<file path="src/rtl/uart_tx_arbiter.sv">
// uart_tx_arbiter
//   Shares one uart_tx among NUM_REQ byte producers with round-robin grant.
//   A granted byte is latched, then the transmitter is walked through
//   wait-ready -> start pulse -> wait-done, and the requester is told when its
//   byte was taken (o_Ack) and when its frame ended (o_Done). A watchdog
//   aborts WAIT_DONE if o_TX_Done never shows up.
// Ports
//   i_Clock, i_Rst_L     clock, async active-low reset (sync release upstream)
//   i_Req[NUM_REQ]       level requests, sampled only in IDLE
//   i_Byte[8*NUM_REQ]    requester k byte on [8k+7:8k]
//   o_Ack / o_Done       one-hot single-cycle pulses to the requesters
//   o_Timeout            pulses with o_Done when the watchdog fired
//   o_TX_DV, o_TX_Byte   to uart_tx
//   i_TX_Active/Done     from uart_tx
module uart_tx_arbiter #(
  parameter int NUM_REQ      = 4,
  parameter int TIMEOUT_CLKS = 8192
) (
  input  logic                 i_Clock,
  input  logic                 i_Rst_L,
  input  logic [NUM_REQ-1:0]   i_Req,
  input  logic [8*NUM_REQ-1:0] i_Byte,
  output logic [NUM_REQ-1:0]   o_Ack,
  output logic [NUM_REQ-1:0]   o_Done,
  output logic                 o_Timeout,
  output logic                 o_TX_DV,
  output logic [7:0]           o_TX_Byte,
  input  logic                 i_TX_Active,
  input  logic                 i_TX_Done
);

  localparam int IDX_W = $clog2(NUM_REQ);
  localparam int WD_W  = $clog2(TIMEOUT_CLKS + 1);
  localparam logic [WD_W-1:0]  WD_LAST = WD_W'(TIMEOUT_CLKS - 1);
  localparam logic [WD_W-1:0]  WD_SAT  = {WD_W{1'b1}};
  localparam logic [IDX_W-1:0] PTR_RST = IDX_W'(NUM_REQ - 1);

  typedef enum logic [2:0] {
    S_IDLE       = 3'd0,
    S_WAIT_READY = 3'd1,
    S_START      = 3'd2,
    S_WAIT_DONE  = 3'd3,
    S_DONE       = 3'd4
  } state_e;

  state_e              state_q, state_d;
  logic [IDX_W-1:0]    ptr_q, ptr_d;
  logic [IDX_W-1:0]    gnt_q, gnt_d;
  logic [WD_W-1:0]     wd_q, wd_d;
  logic                tmo_flag_q, tmo_flag_d;
  logic [NUM_REQ-1:0]  ack_q, ack_d;
  logic [NUM_REQ-1:0]  done_q, done_d;
  logic                tmo_q, tmo_d;
  logic                dv_q, dv_d;
  logic [7:0]          byte_q, byte_d;

  logic                found;
  logic [IDX_W-1:0]    pick;

  // Round-robin pick: first set request scanning up from ptr+1, wrapping.
  // ptr+i never exceeds 2*NUM_REQ-1, so one extra bit and a single
  // conditional subtract implements the modulo for any NUM_REQ.
  always_comb begin
    logic [IDX_W:0] c;
    c     = '0;
    found = 1'b0;
    pick  = '0;
    for (int i = 1; i <= NUM_REQ; i++) begin
      c = {1'b0, ptr_q} + (IDX_W+1)'(i);
      if (c >= (IDX_W+1)'(NUM_REQ)) c = c - (IDX_W+1)'(NUM_REQ);
      if (!found && i_Req[c[IDX_W-1:0]]) begin
        found = 1'b1;
        pick  = c[IDX_W-1:0];
      end
    end
  end

  // State register plus datapath flops
  always_ff @(posedge i_Clock or negedge i_Rst_L) begin
    if (!i_Rst_L) begin
      state_q    <= S_IDLE;
      ptr_q      <= PTR_RST;
      gnt_q      <= '0;
      wd_q       <= '0;
      tmo_flag_q <= 1'b0;
      ack_q      <= '0;
      done_q     <= '0;
      tmo_q      <= 1'b0;
      dv_q       <= 1'b0;
      byte_q     <= 8'h00;
    end else begin
      state_q    <= state_d;
      ptr_q      <= ptr_d;
      gnt_q      <= gnt_d;
      wd_q       <= wd_d;
      tmo_flag_q <= tmo_flag_d;
      ack_q      <= ack_d;
      done_q     <= done_d;
      tmo_q      <= tmo_d;
      dv_q       <= dv_d;
      byte_q     <= byte_d;
    end
  end

  // Next state
  always_comb begin
    state_d = state_q;
    case (state_q)
      S_IDLE:       if (found) state_d = S_WAIT_READY;
      S_WAIT_READY: if (!i_TX_Active) state_d = S_START;
      S_START:      state_d = S_WAIT_DONE;
      S_WAIT_DONE:  if (i_TX_Done || (wd_q == WD_LAST)) state_d = S_DONE;
      S_DONE:       state_d = S_IDLE;
      default:      state_d = S_IDLE;
    endcase
  end

  // Outputs and datapath; pulses default low every cycle
  always_comb begin
    ack_d      = '0;
    done_d     = '0;
    tmo_d      = 1'b0;
    dv_d       = 1'b0;
    byte_d     = byte_q;
    gnt_d      = gnt_q;
    ptr_d      = ptr_q;
    wd_d       = wd_q;
    tmo_flag_d = tmo_flag_q;
    case (state_q)
      S_IDLE: begin
        if (found) begin
          gnt_d       = pick;
          byte_d      = i_Byte[{pick, 3'b000} +: 8];
          ack_d[pick] = 1'b1;
        end
      end
      S_START: begin
        dv_d = 1'b1;
        wd_d = '0;
      end
      S_WAIT_DONE: begin
        if (wd_q != WD_SAT) wd_d = wd_q + 1'b1;
        // A real done in the same cycle wins over the watchdog
        if (!i_TX_Done && (wd_q == WD_LAST)) tmo_flag_d = 1'b1;
      end
      S_DONE: begin
        done_d[gnt_q] = 1'b1;
        tmo_d         = tmo_flag_q;
        ptr_d         = gnt_q;
        tmo_flag_d    = 1'b0;
      end
      default: ;
    endcase
  end

  assign o_Ack     = ack_q;
  assign o_Done    = done_q;
  assign o_Timeout = tmo_q;
  assign o_TX_DV   = dv_q;
  assign o_TX_Byte = byte_q;

endmodule

</file>
<file path="config.mk">
export PLATFORM = asap7
export DESIGN_NAME = uart_tx_arbiter
export DESIGN_NICKNAME = d
export VERILOG_FILES = /design/src/rtl/uart_tx_arbiter.sv
export SDC_FILE = /design/constraint.sdc
export NUM_CORES = 1
export LEC_CHECK = 0
export ABC_CLOCK_PERIOD_IN_PS = 380
export BUFFER_PORTS_ARGS = -buffer_cell BUFx2_ASAP7_75t_R
export CORE_UTILIZATION = 40
export CORNER = TC
export CTS_CLUSTER_SIZE = 12
export DETAILED_ROUTE_END_ITERATION = 6
export SYNTH_ARGS = -nofsm -noshare
export SYNTH_HDL_FRONTEND = slang
export SYNTH_SLANG_ARGS = --single-unit
</file>
<file path="constraint.sdc">
# times in ps, capacitances in fF
create_clock -name i_Clock -period 380 [get_ports i_Clock]
set_input_delay 76 -clock i_Clock [delete_from_list [all_inputs] [get_ports i_Clock]]
set_output_delay 76 -clock i_Clock [all_outputs]
set_load 2 [all_outputs]
</file>
; Word level (Yosys, flattened, before mapping)
; Cells that the tools add are included.
[word_totals]
out_inout_bits = 18
elab_cells = 98
reg_bits = 40
inputBits = 40
[classes]
mux = 37
n_eq_ne = 11
shift = 1
n_reduce_logical = 18
n_lt_le_gt_ge = 12
addsub = 9
[op_table]
columns = operator, n
row1 = $shiftx A32 B6 Y8, 1
row2 = $pmux W14 S2, 1
row3 = $lt A2 B3 Y1 const B, 6
row4 = $mux W2, 8
row5 = $add A14 B1 Y14 const B, 1
row6 = $eq A14 B13 Y1 const B, 1
row7 = $mux W14, 1
row8 = $ne A14 B14 Y1 const B, 1
row9 = $mux W1, 13
row10 = $ge A3 B3 Y1 const B, 4
row11 = $mux W4, 3
row12 = $pmux W3 S4, 1
row13 = $ne A2 B2 Y1 const B, 5
row14 = $mux W3, 3
row15 = $bmux W1 S2, 4
row16 = $sub A2 B1 Y2 const B, 4
row17 = $add A2 B2 Y3 const B, 2
row18 = $eq A3 B2 Y1 const B, 2
row19 = $logic_and A1 B1 Y1, 6
row20 = $reduce_and A2 Y1, 3
row21 = $demux W1 S2, 2
row22 = $ge A2 B1 Y1 const B, 2
row23 = $logic_not A1 Y1, 4
row24 = $reduce_bool A2 Y1, 2
row25 = other kinds (8), 8

; Longest topological paths before layout
; Gate-level depths: netlist of run 1.
[depth]
depth_word = 21
mapped_depth = 8

; Least setup slack after synthesis of run 1
; OpenSTA, ideal clock, no wires.
[synth_timing]
path_type = reg2reg
start = reg wd_q[1]
end = reg wd_q[8]
period_less_slack_ps = 312.4
path_stages_with_launch = 8
t_arrival_ps = 291.0
path_buffers = 2
setup_time_ps = 21.5
path_slack_ps = 67.6
required_ps = 358.5
path_cell_list = DFFASRHQNx1 OR4x1 BUFx6f OR5x1 BUFx6f OAI21x1 AO21x1 AO32x1
[synth_via]
elab_chain_len = 3
[synth_lines]
columns = element, line
row1 = start: declaration, 49  ; logic [WD_W-1:0] wd_q, wd_d;
row2 = start signal: assignment, 95  ; wd_q <= wd_d;
row3 = $add A14 B1 Y14 / $ne A14 B14 Y1 (equally long branches), 142  ; if (wd_q != WD_SAT) wd_d = wd_q + 1'b1;
row4 = $mux W14 / $ne A2 B2 Y1 (equally long branches), -
row5 = $pmux W14 S2 / $reduce_and A2 Y1 (equally long branches), -
; Parallel ways exist; a longest one is shown, timed or not. The select of a mux whose other input is x is not followed.
; A chain may end at the register's enable or synchronous reset.

; Final worst setup path of run 1
; Same ends and word-level chain as after synthesis.

==> results of run 1 <==
==> cell families (layout without fill, tap and decap cells) <==
logic type / after synthesis / after routing / share of synthesized area (%)
compound gates: 73 / 73 / 25.4
simple gates: 69 / 69 / 19.4
buf+inv: 54 / 109 / 8.92
flops: 40 / 40 / 45.7
other cells: 1 / 40 / 0.132
xor+xnor: 1 / 1 / 0.483
==> per-layer routing <==
metal | vias up | routed length (um) | global-route usage, %
M7 | - | 0 | 0
M6 | 0 | 0 | 0
M5 | 0 | 25 | 2.29
M4 | 28 | 73 | 4.27
M3 | 112 | 295 | 12.0
M2 | 1345 | 236 | 13.4
M1 | 973 | - | -
==> metrics by stage <==
stage / instance area, um2 / instances / total power, uW / utilization, % / setup WS, ps
floorplan: 34.9 / 277 / 377 / - / 67.6
global placement: 40.1 / 390 / 418 / 49.6 / 55.4
detailed placement: 40.1 / 390 / 419 / 49.6 / 53.1
CTS: 40.7 / 398 / 479 / 50.3 / 53.7
global route: 40.7 / 398 / 497 / 50.3 / 40.7
finish: 40.7 / 398 / 476 / 50.3 / 53.2
==> critical path, cell delays in order (launching register included) <==
cell	delay [ps]
DFFASRHQNx1	83
OR4x1	47
OR5x1	75
OAI21x1	50
AO21x1	27
AO32x1	24
==> sequential cells by signal, summed over array words and instances (netlist names) <==
| register | cells |
|---|---|
| gnt_q | 2 |
| o_Timeout | 1 |
| o_Ack | 4 |
| o_TX_Byte | 8 |
| wd_q | 14 |
| state_q | 3 |
| tmo_flag_q | 1 |
| o_Done | 4 |
| ptr_q | 2 |
| o_TX_DV | 1 |
==> worst paths after layout <==
check | endpoint | slack, ps | cells past startpoint
max in group asynchronous | ptr_q[0] | 251 | 1
min in group asynchronous | wd_q[13] | 46 | 1
hold reg to reg | tmo_flag_q | 56 | 1
setup / recovery | wd_q[8] | 53 | 5
setup reg to reg | wd_q[8] | 53 | 5
hold / removal | tmo_flag_q | 41 | 3
==> final cells by class <==
cell class | instances | area [um2] | area share, %
inverters | 41 | 1.79 | 4.41
tie cells | 40 | 1.75 | 4.30
repair buffers | 60 | 4.42 | 10.9
flip-flops and latches | 40 | 15.2 | 37.3
clock inverters | 1 | 0.102 | 0.251
well taps | 66 | 1.92 | 4.73
multi-input cells | 143 | 15.0 | 36.9
clock buffers | 7 | 0.510 | 1.25
==> power breakdown <==
group	switching (uW)	internal (uW)
Clock	41.6	20.3
Sequential	26.4	143
Combinational	130	114
==> placed cells by master (no fill, tap or decap), types with 2 or more instances in the layout <==
cell and instances:
AND2x2 20, AND3x1 11, AO21x1 19, AO221x1 12, AO22x1 5, AO32x1 3, AOI21x1 3, BUFx2 64
BUFx3 3, DFFASRHQNx1 40, INVx1 41, NAND2x1 10, NOR2x1 5, OA211x2 10, OA21x2 9, OAI21x1 8
OAI22x1 2, OR2x2 3, OR3x1 7, OR4x1 5, OR4x2 2, OR5x1 4, TIEHIx1 40
==> qor.csv, run 1 <==
stage,metric,value,unit
final_layout,fill_cells,460,
clock_tree,cts_root_buf,BUFx2,
synth,synth-async-reset-ratio,100,%
worst_setup_path,crit_fanout,10,
die,coreArea,80.8,um2
detailed_routing,wirelength,631,um
detailed_routing,post_drt_wl_per_cell,1.59,um
final_layout,drive_gt1_share,34.3,%
sta,hold_slack,41.1,ps
detailed_routing,drt-pass1-iter-count,4,
global_route,grt_max_degree,41,
synth,seq_area_frac_synth,45.7,%
synth,syn_avg_cell_area,0.139,um2
detailed_routing,via_per_inst,6.18,
synth,synth_ff_type,DFFASRHQNx1,
final_layout,finalNetCount,371,
detailed_routing,drtIter0Drc,104,
worst_setup_path,critPathKind,reg2reg,
sta,fin_crit,327,ps
worst_setup_path,crit_start,wd_q[1],
sta,hold_viol,0,
sta,slew_viol_final,0,
synth,synth.area.top_cells,"DFFASRHQNx1 46%, INVx1 5.4%, AND2x2 5.3%",
global_route,grt_pass1_wl,1040,um
clock_tree,clkSlewWorstSetupHoldPaths,39,ps
synth,synth_most_common_cell,INVx1,
power_and_ir_drop,p_leak,0.0255,uW
worst_setup_path,critPathLaunchType,flop,
power_and_ir_drop,peakVddDrop,2.42,mV
final_layout,syn_to_final_growth,22.6,%
placed_design,place_congestion,0.568,
clock_tree,ctsHoldBuffers,0,
synth,synth_common_cells,"41 x INVx1, 40 x DFFASRHQNx1, 20 x AND2x2, 19 x AO21x1, 12 x AO221x1",
synth,yosysWarnings,1,
detailed_routing,drc,0,
die,ios,58,
worst_setup_path,crit_required,416,ps
flow_run,cap_violations,0,
power_and_ir_drop,powerDensity,11700,nW/um2
final_layout,antenna_cells,0,
synth,synth_top_cell_by_area,DFFASRHQNx1,
clock_tree,clock_latency,55,ps
synth,synth_top_area_share,45.7,%
global_route,grt_usage,6.46,%
sta,setup_violations,0,
sta,slew-limit-headroom,42.7,%
worst_setup_path,crit_arrival,363,ps
worst_setup_path,regToRegStartpoint,wd_q[1],
clock_tree,ctsResizeCount,0,
global_route,first_global_vias,2342,
placed_design,portBuffers,57,
die,start_util,41.1,%
worst_hold_path,hold_start,i_TX_Done,
synth,ys_types,28,
clock_tree,cts_buffers,5,
sta,rsz0062_at_grt,no,
clock_tree,cts.sinks,40,
die,die_h,11.1,um
worst_setup_path,cp-end-kind,flop,
sta,final.period_utilization,86.0,%
sta,totalNegativeSetupSlack,0,ps
placed_design,dpl.hpwl,479,um
die,dieArea,123,um2
die,fp.dieW,11.1,um
synth,netlist_instances,238,
sta,tightest_slew,183,ps
worst_hold_path,hold_class,in2reg,
synth,synth-seq-cells,40,
sta,fmax,3060,MHz
clock_tree,cts_tree,built,
detailed_routing,postRouteAntennaNets,0,
die,num_rows,33,
clock_tree,cts_max_level,2,
detailed_routing,vias,2458,
global_route,grt-ovfl-total,0,
synth,syn_area,33.2,um2
clock_tree,cts_setup_buffers,0,
run_status,outcome,"finished, final reports clean",
clock_tree,cts_buffer_depth,2,
sta,finClkSkew,6.62,ps
Note: power is estimated with default switching activity, not from simulation.
==> run 2: changes to the inputs <==
--- a/config.mk
+++ b/config.mk
@@ -7,6 +7,7 @@
 export LEC_CHECK = 0
 export ABC_CLOCK_PERIOD_IN_PS = 380
 export BUFFER_PORTS_ARGS = -buffer_cell BUFx2_ASAP7_75t_R
+export CORE_ASPECT_RATIO = 1.2
 export CORE_UTILIZATION = 40
 export CORNER = TC
 export CTS_CLUSTER_SIZE = 12
==> run 2 against run 1 <==
- clock skew is 1.8 ps lower
- wire length is 1.4% higher
- register-to-register slack worse by 3 ps
- power is 0.81% higher
- combinational power hardly changed
- global-route usage is 0.13 points higher
- clock-buffer cell count is 1 higher
- critical path depth stayed put
- final cell count is 1.5% higher
- die area is 0.12% higher
- sequential share of layout area is 0.23 points lower
- clock power is 6.0% higher
- highest routed layer unchanged
==> qor.csv, run 2 (same netlist as run 1, synthesis figures left out) <==
stage,metric,value,unit
global_route,grt_pass1_wl,1090,um
worst_hold_path,hold_class,in2reg,
placed_design,portBuffers,57,
worst_setup_path,critPathKind,reg2reg,
global_route,grt_max_degree,41,
detailed_routing,drtIter0Drc,67,
die,ios,58,
worst_setup_path,crit_family,simple AND/OR/NAND/NOR gates,
clock_tree,cts_buffer_depth,2,
detailed_routing,vias,2463,
clock_tree,clock_latency,53,ps
sta,rsz0062_at_grt,no,
clock_tree,ctsResizeCount,0,
die,coreArea,80.3,um2
clock_tree,cts.sinks,40,
final_layout,antenna_cells,0,
placed_design,dpl.hpwl,488,um
power_and_ir_drop,p_leak,0.0256,uW
sta,finClkSkew,4.86,ps
sta,slew-limit-headroom,44.9,%
global_route,first_global_vias,2358,
sta,tightest_slew,176,ps
clock_tree,cts_root_buf,BUFx2,
detailed_routing,drc,0,
clock_tree,cts_tree,built,
sta,fmax,3030,MHz
worst_setup_path,critPathLaunchType,flop,
sta,fin_crit,330,ps
placed_design,place_congestion,0.541,
final_layout,final_common_cell,BUFx2,
final_layout,finalNetCount,371,
die,dieArea,124,um2
final_layout,fill_cells,475,
final_layout,largest_reg_flops,14,
power_and_ir_drop,totalPowerFinal,480,uW
sta,setup_violations,0,
detailed_routing,drt-pass1-iter-count,4,
worst_setup_path,cp_slowest_cell,DFFASRHQNx1,
die,num_rows,36,
worst_setup_path,crit_arrival,365,ps
die,die_h,12.0,um
final_layout,layout_common_cells,"64 x BUFx2, 41 x INVx1, 40 x DFFASRHQNx1, 40 x TIEHIx1, 20 x AND2x2",
clock_tree,cts_max_level,2,
clock_tree,cts_setup_buffers,0,
worst_setup_path,crit_required,415,ps
sta,hold_slack,46.5,ps
sta,final.period_utilization,86.8,%
die,start_util,41.3,%
detailed_routing,post_drt_wl_per_cell,1.58,um
worst_setup_path,cp_slowest_stage_delay,83,ps
worst_setup_path,worstPathBufferInverterCount,0,
worst_setup_path,cp-end-kind,flop,
detailed_routing,m4_length,73,um
detailed_routing,postRouteAntennaNets,0,
die,fp.dieW,10.3,um
final_layout,top_register,wd_q,
detailed_routing,wirelength,640,um
final_layout,syn_to_final_growth,23.3,%
worst_setup_path,crit_fanout,10,
worst_setup_path,rrSetupSlack,50,ps
clock_tree,clkSlewWorstSetupHoldPaths,35,ps
final_layout,drive_gt1_share,34.3,%
global_route,grt-ovfl-total,0,
power_and_ir_drop,peakVddDrop,2.78,mV
detailed_routing,m3WireLength,314,um
clock_tree,cts_buffers,5,
flow_run,cap_violations,0,
run_status,outcome,"finished, final reports clean",
worst_setup_path,path_cells,OR4x1 > OR5x1 > OAI21x1 > AO21x1 > AO32x1,
detailed_routing,via_per_inst,6.10,
clock_tree,ctsHoldBuffers,0,
power_and_ir_drop,powerDensity,11700,nW/um2
global_route,grt_usage,6.59,%
sta,slew_viol_final,0,
sta,totalNegativeSetupSlack,0,ps
detailed_routing,wl_m2,227,um
sta,hold_viol,0,
## run 2: cell count changes in the layout (fill, tap and decap cells not counted), sizes merged
cell and change:
INV -1, BUF +1
## run 2: layout make-up
class / count / area [um2] / share of cell area (%)
clock buffer: 8 / 0.685 / 1.67
inverter: 41 / 1.79 / 4.38
multi-input combinational: 143 / 15.0 / 36.7
sequential: 40 / 15.2 / 37.1
tap: 72 / 2.10 / 5.13
tie: 40 / 1.75 / 4.28
timing repair buffer: 60 / 4.42 / 10.8
## run 2: tightest hold or removal path: stages
cell and delay (ps):
BUFx2 15, OR4x1 17, AOI21x1 9
## run 2: final timing paths
kind | end | from | depth (start not counted)
max | wd_q[8] | wd_q[1] | 5
min | tmo_flag_q | i_TX_Done | 3
min in group asynchronous | o_Timeout | i_Rst_L | 1
min reg2reg | tmo_flag_q | tmo_flag_q | 1
max reg2reg | wd_q[8] | wd_q[1] | 5
max in group asynchronous | ptr_q[1] | i_Rst_L | 1
## run 2: report_power, final
group | switching [uW] | leakage [uW] | internal (uW) | total [uW]
registers | 26.3 | 0.00635 | 144 | 170
clock network | 38.3 | 0.000716 | 27.3 | 65.6
logic | 130 | 0.0185 | 114 | 244
total | 195 | 0.0256 | 285 | 480
## run 2: stage by stage
| step | utilization (%) | cell area (um2) | setup slack, ps | cells |
|---|---|---|---|---|
| 2_1_floorplan | - | 34.9 | 67.6 | 277 |
| 3_3_place_gp | 50.1 | 40.2 | 54.7 | 396 |
| 3_5_place_dp | 50.1 | 40.2 | 52.6 | 396 |
| 4_1_cts | 51.0 | 40.9 | 49.1 | 404 |
| 5_1_grt | 51.0 | 40.9 | 40.4 | 404 |
| 6_report | 51.0 | 40.9 | 50.2 | 404 |
## run 2: layer usage
| metal | GRT usage (%) | part of all wire [%] |
|---|---|---|
| M2 | 13.6 | 35 |
| M3 | 13.0 | 49 |
| M4 | 3.43 | 11 |
| M5 | 2.35 | 3.9 |
| M6 | 0 | 0 |
| M7 | 0 | 0 |
